`config.mk`:
```
export PLATFORM = asap7
export DESIGN_NAME = mem_lsu
export DESIGN_NICKNAME = d
export VERILOG_FILES = /design/src/rtl/mem_lsu.sv
export SDC_FILE = /design/constraint.sdc
export NUM_CORES = 1
export LEC_CHECK = 0
export ABC_AREA = 1
export BUFFER_PORTS_ARGS = -buffer_cell BUFx4_ASAP7_75t_R
export CORE_MARGIN = 1
export CORE_UTILIZATION = 50
export CORNER = WC
export CTS_BUF_LIST = BUFx4_ASAP7_75t_R BUFx8_ASAP7_75t_R
export DETAILED_ROUTE_END_ITERATION = 8
export GPL_TIMING_DRIVEN = 0
export PLACE_DENSITY = 0.77
export SETUP_SLACK_MARGIN = 50.0
export SLEW_MARGIN = 15
export SYNTH_ARGS = -nofsm -noshare
export SYNTH_HDL_FRONTEND = slang
export SYNTH_SLANG_ARGS = --single-unit
```
`constraint.sdc`:
```
# times in ps, capacitances in fF
create_clock -name clk -period 580 [get_ports clk]
set_input_delay 29 -clock clk [delete_from_list [all_inputs] [get_ports clk]]
set_output_delay 29 -clock clk [all_outputs]
set_load 0.5 [all_outputs]
```
`src/rtl/mem_lsu.sv`:
```
// mem_lsu: load/store unit for the MEM stage, feeding the MEM/WB register.
// Byte, halfword and word accesses use little-endian lanes with sign or zero
// extension. Requests go out over a req/gnt/rvalid bus and the pipeline stalls
// while they are in flight. Misaligned accesses are reported and not issued.
// Optional: define MEM_LSU_TIMEOUT_EN to add a bus watchdog that aborts a
// transaction after TIMEOUT_CYC cycles and pulses buserr_o.
module mem_lsu #(
   parameter int unsigned ADDR_W      = 32,
   parameter int unsigned REG_ADDR_W  = 5,
   parameter int unsigned TIMEOUT_CYC = 255
) (
   input  logic                  clk,
   input  logic                  rst_n,
   input  logic                  valid_i,
   input  logic [REG_ADDR_W-1:0] wd_i,
   input  logic                  wreg_i,
   input  logic [31:0]           wdata_i,
   input  logic [3:0]            lsu_op_i,
   input  logic [31:0]           store_data_i,
   output logic                  stall_o,
   output logic                  dreq_o,
   output logic                  dwe_o,
   output logic [ADDR_W-1:0]     daddr_o,
   output logic [3:0]            dbe_o,
   output logic [31:0]           dwdata_o,
   input  logic                  dgnt_i,
   input  logic                  drvalid_i,
   input  logic [31:0]           drdata_i,
   output logic [REG_ADDR_W-1:0] wd_o,
   output logic                  wreg_o,
   output logic [31:0]           wdata_o,
   output logic                  valid_o,
   output logic                  misalign_o,
   output logic                  buserr_o
);

   localparam logic [3:0] OP_LB  = 4'd1;
   localparam logic [3:0] OP_LBU = 4'd2;
   localparam logic [3:0] OP_LH  = 4'd3;
   localparam logic [3:0] OP_LHU = 4'd4;
   localparam logic [3:0] OP_LW  = 4'd5;
   localparam logic [3:0] OP_SB  = 4'd6;
   localparam logic [3:0] OP_SH  = 4'd7;
   localparam logic [3:0] OP_SW  = 4'd8;

   typedef enum logic [1:0] {
      S_IDLE = 2'd0,
      S_REQ  = 2'd1,
      S_WAIT = 2'd2
   } state_t;

   function automatic logic op_is_load(input logic [3:0] op);
      return (op >= OP_LB) && (op <= OP_LW);
   endfunction

   function automatic logic op_is_store(input logic [3:0] op);
      return (op >= OP_SB) && (op <= OP_SW);
   endfunction

   // Halfwords need bit 0 clear, words need both low bits clear.
   function automatic logic op_misaligned(input logic [3:0] op, input logic [1:0] a);
      logic mis;
      case (op)
         OP_LH, OP_LHU, OP_SH: mis = a[0];
         OP_LW, OP_SW:         mis = (a != 2'b00);
         default:              mis = 1'b0;
      endcase
      return mis;
   endfunction

   // Loads and word stores enable every lane.
   function automatic logic [3:0] store_be(input logic [3:0] op, input logic [1:0] a);
      logic [3:0] be;
      case (op)
         OP_SB:   be = 4'b0001 << a;
         OP_SH:   be = a[1] ? 4'b1100 : 4'b0011;
         default: be = 4'b1111;
      endcase
      return be;
   endfunction

   // Narrow stores are replicated so the enabled lane always carries the data.
   function automatic logic [31:0] store_data(input logic [3:0] op, input logic [31:0] sd);
      logic [31:0] d;
      case (op)
         OP_SB:   d = {4{sd[7:0]}};
         OP_SH:   d = {2{sd[15:0]}};
         default: d = sd;
      endcase
      return d;
   endfunction

   // Select the addressed lane(s) of the read word and extend to 32 bits.
   function automatic logic [31:0] load_extract(input logic [3:0] op, input logic [1:0] a,
                                                input logic [31:0] rd);
      logic signed [7:0]  b8;
      logic signed [15:0] h16;
      logic [31:0]        res;
      b8  = rd[{a, 3'b000} +: 8];
      h16 = a[1] ? rd[31:16] : rd[15:0];
      case (op)
         OP_LB:   res = 32'(b8);
         OP_LBU:  res = {24'h000000, unsigned'(b8)};
         OP_LH:   res = 32'(h16);
         OP_LHU:  res = {16'h0000, unsigned'(h16)};
         default: res = rd;
      endcase
      return res;
   endfunction

   state_t                  state_p1, state_p0;
   logic                    stall_c;
   logic                    vld_p0, wreg_p0, mis_p0, berr_p0;
   logic [REG_ADDR_W-1:0]   wd_p0;
   logic [31:0]             wdata_p0;
   logic                    dreq_p0, dwe_p0;
   logic [ADDR_W-1:0]       daddr_p0;
   logic [3:0]              dbe_p0;
   logic [31:0]             dwdata_p0;
   logic                    wdog_hit;

`ifdef MEM_LSU_TIMEOUT_EN
   localparam int unsigned CNT_W = ($clog2(TIMEOUT_CYC + 1) > 8) ? $clog2(TIMEOUT_CYC + 1) : 8;
   logic [CNT_W-1:0] wdog_cnt_p1;

   // The count reads N-1 during the Nth cycle in a bus state, so the limit fires in cycle TIMEOUT_CYC.
   assign wdog_hit = (wdog_cnt_p1 == CNT_W'(TIMEOUT_CYC - 1));

   // Watchdog: restart on entry to REQ/WAIT, count each cycle spent there, saturate.
   always_ff @(posedge clk or negedge rst_n) begin
      if (!rst_n) begin
         wdog_cnt_p1 <= '0;
      end else if ((state_p0 != state_p1) && (state_p0 != S_IDLE)) begin
         wdog_cnt_p1 <= '0;
      end else if ((state_p1 != S_IDLE) && (wdog_cnt_p1 != '1)) begin
         wdog_cnt_p1 <= wdog_cnt_p1 + CNT_W'(1);
      end
   end
`else
   assign wdog_hit = 1'b0;
`endif

   // Next state, next MEM/WB/bus register contents and the combinational stall.
   always_comb begin
      state_p0  = state_p1;
      stall_c   = 1'b0;
      vld_p0    = 1'b0;
      wreg_p0   = 1'b0;
      mis_p0    = 1'b0;
      berr_p0   = 1'b0;
      wd_p0     = wd_o;
      wdata_p0  = wdata_o;
      dreq_p0   = dreq_o;
      dwe_p0    = dwe_o;
      daddr_p0  = daddr_o;
      dbe_p0    = dbe_o;
      dwdata_p0 = dwdata_o;
      case (state_p1)
         S_IDLE: begin
            if (valid_i) begin
               if (!op_is_load(lsu_op_i) && !op_is_store(lsu_op_i)) begin
                  vld_p0   = 1'b1;
                  wreg_p0  = wreg_i;
                  wd_p0    = wd_i;
                  wdata_p0 = wdata_i;
               end else if (op_misaligned(lsu_op_i, wdata_i[1:0])) begin
                  vld_p0   = 1'b1;
                  mis_p0   = 1'b1;
                  wd_p0    = wd_i;
                  wdata_p0 = wdata_i;
               end else begin
                  stall_c   = 1'b1;
                  dreq_p0   = 1'b1;
                  dwe_p0    = op_is_store(lsu_op_i);
                  daddr_p0  = {wdata_i[ADDR_W-1:2], 2'b00};
                  dbe_p0    = store_be(lsu_op_i, wdata_i[1:0]);
                  dwdata_p0 = store_data(lsu_op_i, store_data_i);
                  state_p0  = S_REQ;
               end
            end
         end
         S_REQ: begin
            if (dgnt_i) begin
               dreq_p0 = 1'b0;
               if (dwe_o) begin
                  vld_p0   = 1'b1;
                  state_p0 = S_IDLE;
               end else begin
                  stall_c  = 1'b1;
                  state_p0 = S_WAIT;
               end
            end else if (wdog_hit) begin
               dreq_p0  = 1'b0;
               vld_p0   = 1'b1;
               berr_p0  = 1'b1;
               state_p0 = S_IDLE;
            end else begin
               stall_c = 1'b1;
            end
         end
         S_WAIT: begin
            if (drvalid_i) begin
               vld_p0   = 1'b1;
               wreg_p0  = wreg_i;
               wd_p0    = wd_i;
               wdata_p0 = load_extract(lsu_op_i, wdata_i[1:0], drdata_i);
               state_p0 = S_IDLE;
            end else if (wdog_hit) begin
               vld_p0   = 1'b1;
               berr_p0  = 1'b1;
               state_p0 = S_IDLE;
            end else begin
               stall_c = 1'b1;
            end
         end
         default: begin
            state_p0 = S_IDLE;
         end
      endcase
   end

   // Keep the pipeline free while reset is held so every output reads 0.
   assign stall_o = rst_n & stall_c;

   // MEM/WB register, bus request register and FSM state.
   always_ff @(posedge clk or negedge rst_n) begin
      if (!rst_n) begin
         state_p1   <= S_IDLE;
         valid_o    <= 1'b0;
         wreg_o     <= 1'b0;
         misalign_o <= 1'b0;
         buserr_o   <= 1'b0;
         wd_o       <= '0;
         wdata_o    <= '0;
         dreq_o     <= 1'b0;
         dwe_o      <= 1'b0;
         daddr_o    <= '0;
         dbe_o      <= '0;
         dwdata_o   <= '0;
      end else begin
         state_p1   <= state_p0;
         valid_o    <= vld_p0;
         wreg_o     <= wreg_p0;
         misalign_o <= mis_p0;
         buserr_o   <= berr_p0;
         wd_o       <= wd_p0;
         wdata_o    <= wdata_p0;
         dreq_o     <= dreq_p0;
         dwe_o      <= dwe_p0;
         daddr_o    <= daddr_p0;
         dbe_o      <= dbe_p0;
         dwdata_o   <= dwdata_p0;
      end
   end

endmodule

```
==> results.yml, run 1 <==
sta:
  rsz0062_at_grt: "no"
  slew_violations: 0
  finalCritPeriodShare_pct: 87.7
  final-setup-viol-count: 0
  fin_ws_ps: 71.4
  hold_ws_ps: 3.10
  worst_pin_slew_ps: 162
  fin_setup_tns_ps: 0
  slew_headroom_pct: 49.3
  layout_min_cycle_time_ps: 509
  fin_skew_ps: 8.00
  clock.fmax_mhz: 1970
  hold_viol_final: 0
critical_path:
  worstPathMaxFanout: 10
  rr_worst_depth: 8
  cpPeakStageDelay_ps: 107
  required_ps: 551
  cp_cell_sequence: "BUFx6f -> INVx1 -> NOR2x2 -> BUFx12f -> AOI22x1 -> NAND2x1 -> OA21x2 -> BUFx4"
  end_kind: "primary output"
  critPathLaunchType: "flip-flop"
  crit_buf_inv: 4
  worst-setup-path-type: "reg -> out"
  cpMaxStageDelayCell: "DFFASRHQNx1"
  crit_cells: 8
  path_delay_family: "buffers and inverters"
  crit_arrival_ps: 480
cts:
  clock_latency_ps: 101
  cts_sinks: 110
  cts_made_buffers: 9
  clk_pin_slew_ps: 55
  htreeDepth: 3
  root_buffer: "BUFx4"
  clockBufferDepth: 2
  cts_tree: "done"
finish:
  layout_common_cells: "BUFx4 (227), AOI21x1 (134), INVx1 (130)"
  syn_to_final_growth_pct: 36.0
  drive_above_1_share_pct: 37.9
  final_core_util_pct: 68.8
  final_net_count: 1415
  num-fill-cells: 1194
  multi_input_area_um2: 59.2
  layout_commonest_cell: "BUFx4"
  n_antenna_cell: 0
  seq_area_um2: 41.7
die:
  die_area_um2: 289
  rows: 55
  die_w_um: 17.0
  start_util_pct: 50.6
  ios: 223
  die_y_um: 17.0
  core-area_um2: 222
drt:
  drt_iter0_drc: 232
  drcViolationCount: 0
  via_per_inst: 6.61
  wl_m2_um: 1010
  vias: 9374
  final_antenna_net_count: 0
  drt-wirelength-per-cell_um: 2.09
  wl_m3_um: 1460
  drtPass1Iterations: 4
  dr_wl_m4_um: 348
  drt_wl_total_um: 2970
place:
  gp_congestion: 0.586
  dp_hpwl_um: 2340
  io_buffers: 219
  place_ws_ps: 97.7
synthesis:
  avgSynthCellArea_um2: 0.130
  yosysSeqAreaShare_pct: 37.1
  ys_seq_elements: 110
  synth_area_um2: 112
  netlist_instances: 867
  synth.distinct_cells: 35
  ys_warn_count: 1
power:
  p_leak_nw: 1630
  peakVddDrop_uv: 2120
  power_density_nw_per_um2: 5580
hold_path:
  hold_depth: 6
  hold_class: "in -> reg"
run:
  cap_violations: 0
outcome:
  status: "finished clean"
global_routing:
  grt_pass1_vias: 8776
  grt_start_max_net_pins: 48
  grt_use_total_pct: 12.7
  gr-total-overflow: 0
  grt_first_pass_wirelength_um: 4580
==> path summary, 6_finish.rpt <==
kind,start,endpoint,slack [ps]
setup reg to reg,state_p1[0]$_DFFE_PN0P_,wd_o[2]$_DFFE_PN0P_,95
hold / removal,valid_i,dreq_o$_DFFE_PN0P_,3
setup / recovery,state_p1[0]$_DFFE_PN0P_,stall_o,71
hold reg to reg,dwdata_o[24]$_DFFE_PN0P_,dwdata_o[24]$_DFFE_PN0P_,83
max in group asynchronous,rst_n,daddr_o[18]$_DFFE_PN0P_,428
min in group asynchronous,rst_n,daddr_o[5]$_DFFE_PN0P_,5
==> state kept, by name (all words and copies together), names as in the netlist <==
name        flops
dwdata_o       32
wdata_o        32
daddr_o        30
wd_o            5
dbe_o           4
state_p1        2
dreq_o          1
dwe_o           1
misalign_o      1
valid_o         1
wreg_o          1
==> final cells by class <==
cell class                      count  area share, %
Timing Repair Buffer              315           19.7
Sequential cell                   110           27.3
Multi-Input combinational cell    559           38.7
Tie cell                          113           3.23
Inverter                          136           3.99
Clock buffer                        9          0.601
Clock inverter                      7          0.591
Buffer                             60           3.78
Tap cell                          110           2.10
==> logic make-up after synthesis <==
group	after synthesis	share of synthesized area [%]
AOI/OAI and AO/OA	288	27.9
DFF	110	37.1
buffers and inverters	196	10.2
and+or+nand+nor	271	24.7
other	2	0.0778
==> worst register-to-register path, stage by stage, from the launching register on <==
cell	delay [ps]
DFFASRHQNx1	101
BUFx6f	33
INVx1	18
NOR2x2	38
AO21x1	48
BUFx2	73
BUFx2	87
AOI21x1	41
NOR2x2	18
==> through the flow <==
step | instances | area (µm²) | power [mW]
floorplan | 978 | 117 | 0.566
finish | 1419 | 153 | 0.853
detailed placement | 1309 | 144 | 0.756
CTS | 1411 | 152 | 0.855
global placement | 1307 | 143 | 0.750
global route | 1419 | 153 | 0.887
==> cell usage after synthesis, drive strengths merged <==
master / n / area [µm²]
INV: 136 / 6.07
AOI21: 134 / 15.6
DFFASRHQN: 110 / 41.7
NOR2: 96 / 11.0
AO21: 92 / 8.19
AND3: 67 / 5.86
NAND2: 61 / 5.69
BUF: 60 / 5.45
OAI21: 46 / 5.37
AND2: 34 / 3.03
NOR3: 8 / 1.41
AO32: 5 / 0.583
NAND3: 4 / 0.773
AO221: 3 / 0.437
AO22: 3 / 0.394
AOI211: 2 / 0.350
AOI22: 1 / 0.146
OA211: 1 / 0.117
OA21: 1 / 0.102
OR3: 1 / 0.0875
TIEHI: 1 / 0.0437
TIELO: 1 / 0.0437
==> layer usage <==
layer / vias up / GRT usage, % / share of wire, %
M5: 0 / 4.37 / 5.1
M1: 3556 / - / -
M3: 678 / 25.5 / 49
M6: 0 / 0 / 0
M7: - / 0 / 0
M2: 5007 / 28.2 / 34
M4: 133 / 4.10 / 12
==> power by group <==
group / internal (mW) / total (mW) / switching, mW
sequential: 0.276 / 0.301 / 0.0242
combinational: 0.244 / 0.460 / 0.214
clock: 0.0284 / 0.0922 / 0.0638
total: 0.549 / 0.853 / 0.302
==> repair_timing <==
item	in CTS	in global routing
setup buffers	2	2
hold buffers	84	6
hold endpoints to repair	200	6
endpoints found under the setup margin	1	1
gates resized for setup	9	3
(Power assumes the default switching activity.)
==> run 2, diff against run 1 <==
==> constraint.sdc (replaced) <==
# times in ps, capacitances in fF
create_clock -name clk -period 580 [get_ports clk]
set_input_delay 29 -clock clk [delete_from_list [all_inputs] [get_ports clk]]
set_output_delay 29 -clock clk [all_outputs]
set_load 2 [all_outputs]
==> results.yml, run 2 (synthesis gave the netlist of run 1 again) <==
cts:
  cts_made_buffers: 9
  clk_pin_slew_ps: 55
  root_buffer: "BUFx4"
  clock_latency_ps: 101
  clockBufferDepth: 2
  cts_sinks: 110
  htreeDepth: 3
  cts_tree: "done"
die:
  die_area_um2: 289
  start_util_pct: 50.6
  core-area_um2: 222
  die_y_um: 17.0
  die_w_um: 17.0
  ios: 223
  rows: 55
place:
  dp_hpwl_um: 2340
  placed_cell_area_um2: 144
  place_ws_ps: 97.1
  gp_congestion: 0.586
  placed_cells: 1309
  io_buffers: 219
drt:
  drcViolationCount: 0
  via_per_inst: 6.60
  final_antenna_net_count: 0
  drt_wl_total_um: 2970
  drt-wirelength-per-cell_um: 2.09
  drtPass1Iterations: 4
  drt_iter0_drc: 226
  vias: 9382
power:
  pwr-share-seq_pct: 33.4
  power_density_nw_per_um2: 5880
  comb_power_share_pct: 56.3
  p_leak_nw: 1630
  intPower_uw: 550
  total_power_uw: 899
  p_clk_share_pct: 10.3
  power.switching_uw: 347
  peakVddDrop_uv: 2270
  swShare_pct: 38.6
sta:
  fin_setup_tns_ps: 0
  hold_ws_ps: 3.22
  clock.fmax_mhz: 1970
  final-setup-viol-count: 0
  fin_skew_ps: 8.38
  fin_ws_ps: 71.2
  layout_min_cycle_time_ps: 509
  slew_headroom_pct: 49.4
  slew_violations: 0
  finalCritPeriodShare_pct: 87.7
  rsz0062_at_grt: "no"
  hold_viol_final: 0
  worst_pin_slew_ps: 162
global_routing:
  grt_start_max_net_pins: 48
  grt_util_m3_pct: 25.5
  grt_use_total_pct: 12.7
  gr-total-overflow: 0
  busiest_layer: "M2"
  m2_usage_pct: 28.2
  grt_first_pass_wirelength_um: 4580
  grt_pass1_vias: 8776
  grt.m4_usage_pct: 4.10
critical_path:
  rr_worst_depth: 10
  regToRegStartpoint: "state_p1[0]$_DFFE_PN0P_"
  worst-setup-path-type: "reg -> out"
  r2r-end: "wdata_o[24]$_DFFE_PN0P_"
  rrSetupSlack_ps: 90
  crit_arrival_ps: 480
  required_ps: 551
  critPathLaunchType: "flip-flop"
  end_kind: "primary output"
  worstPathMaxFanout: 10
finish:
  final_net_count: 1417
  fin_area_um2: 153
  n_antenna_cell: 0
  layout_commonest_cell: "BUFx4"
  reg_top3: "dwdata_o x32, wdata_o x32, daddr_o x30"
  layout_common_cells: "BUFx4 (227), AOI21x1 (134), INVx1 (130)"
  syn_to_final_growth_pct: 36.1
  drive_above_1_share_pct: 38.0
  final_core_util_pct: 68.9
  fin_cells: 1421
hold_path:
  min_from: "valid_i"
  min_to: "dreq_o$_DFFE_PN0P_"
  hold_class: "in -> reg"
  hold_depth: 6
run:
  cap_violations: 0
outcome:
  status: "finished clean"
==> run 2: cell count changes in the layout (fill, tap and decap cells not counted), sizes merged <==
| cell | before | now |
|---|---|---|
| BUF | 384 | 386 |
==> run 2: cell type report <==
class / instances / area [µm²]
Multi-Input combinational cell: 559 / 59.2
Inverter: 136 / 6.09
Tap cell: 110 / 3.21
Clock buffer: 9 / 0.919
Buffer: 60 / 5.77
Tie cell: 113 / 4.94
Timing Repair Buffer: 317 / 30.3
Sequential cell: 110 / 41.7
Clock inverter: 7 / 0.904
Fill cell: 1192 / 69.1
==> run 2: critical path: stages, from the launching register on <==
cell and delay [ps]:
DFFASRHQNx1 107, BUFx6f 37, AND3x2 35, AND2x4 39, NAND2x2 27, INVx4 18, BUFx6f 34, OA21x2 38
BUFx4 41
==> run 2: worst max-delay path by stage <==
stage	startpoint	endpoint	slack [ps]	cells past startpoint
3_3_place_gp	lsu_op_i[0]	stall_o	97	11
6_report	state_p1[0]$_DFFE_PN0P_	stall_o	71	8
5_1_grt	state_p1[0]$_DFFE_PN0P_	stall_o	51	8
4_1_cts	state_p1[1]$_DFFE_PN0P_	stall_o	51	7
3_5_place_dp	lsu_op_i[0]	stall_o	97	11
2_1_floorplan	state_p1[0]$_DFFE_PN0P_	wd_o[0]$_DFFE_PN0P_	149	8
==> run 2: repair_timing <==
item	CTS	global route
resized for setup	9	3
hold buffers	84	6
setup endpoints to repair	1	1
cloned	0	0
setup buffers	2	4
endpoints found under the hold margin	200	6
==> run 2: power groups by stage <==
stage / combinational (mW) / sequential [mW] / clock [mW]
2_1_floorplan: 0.309 / 0.303 / 0
3_3_place_gp: 0.491 / 0.305 / 0
3_5_place_dp: 0.496 / 0.306 / 0
4_1_cts: 0.507 / 0.301 / 0.0933
5_1_grt: 0.531 / 0.304 / 0.0989
6_report: 0.506 / 0.300 / 0.0922
==> run 2: metal layers <==
layer	wire length (µm)	up-vias
M2	1020	5042
M6	0	0
M3	1470	653
M7	0	-
M4	337	127
M5	148	0
M1	-	3560
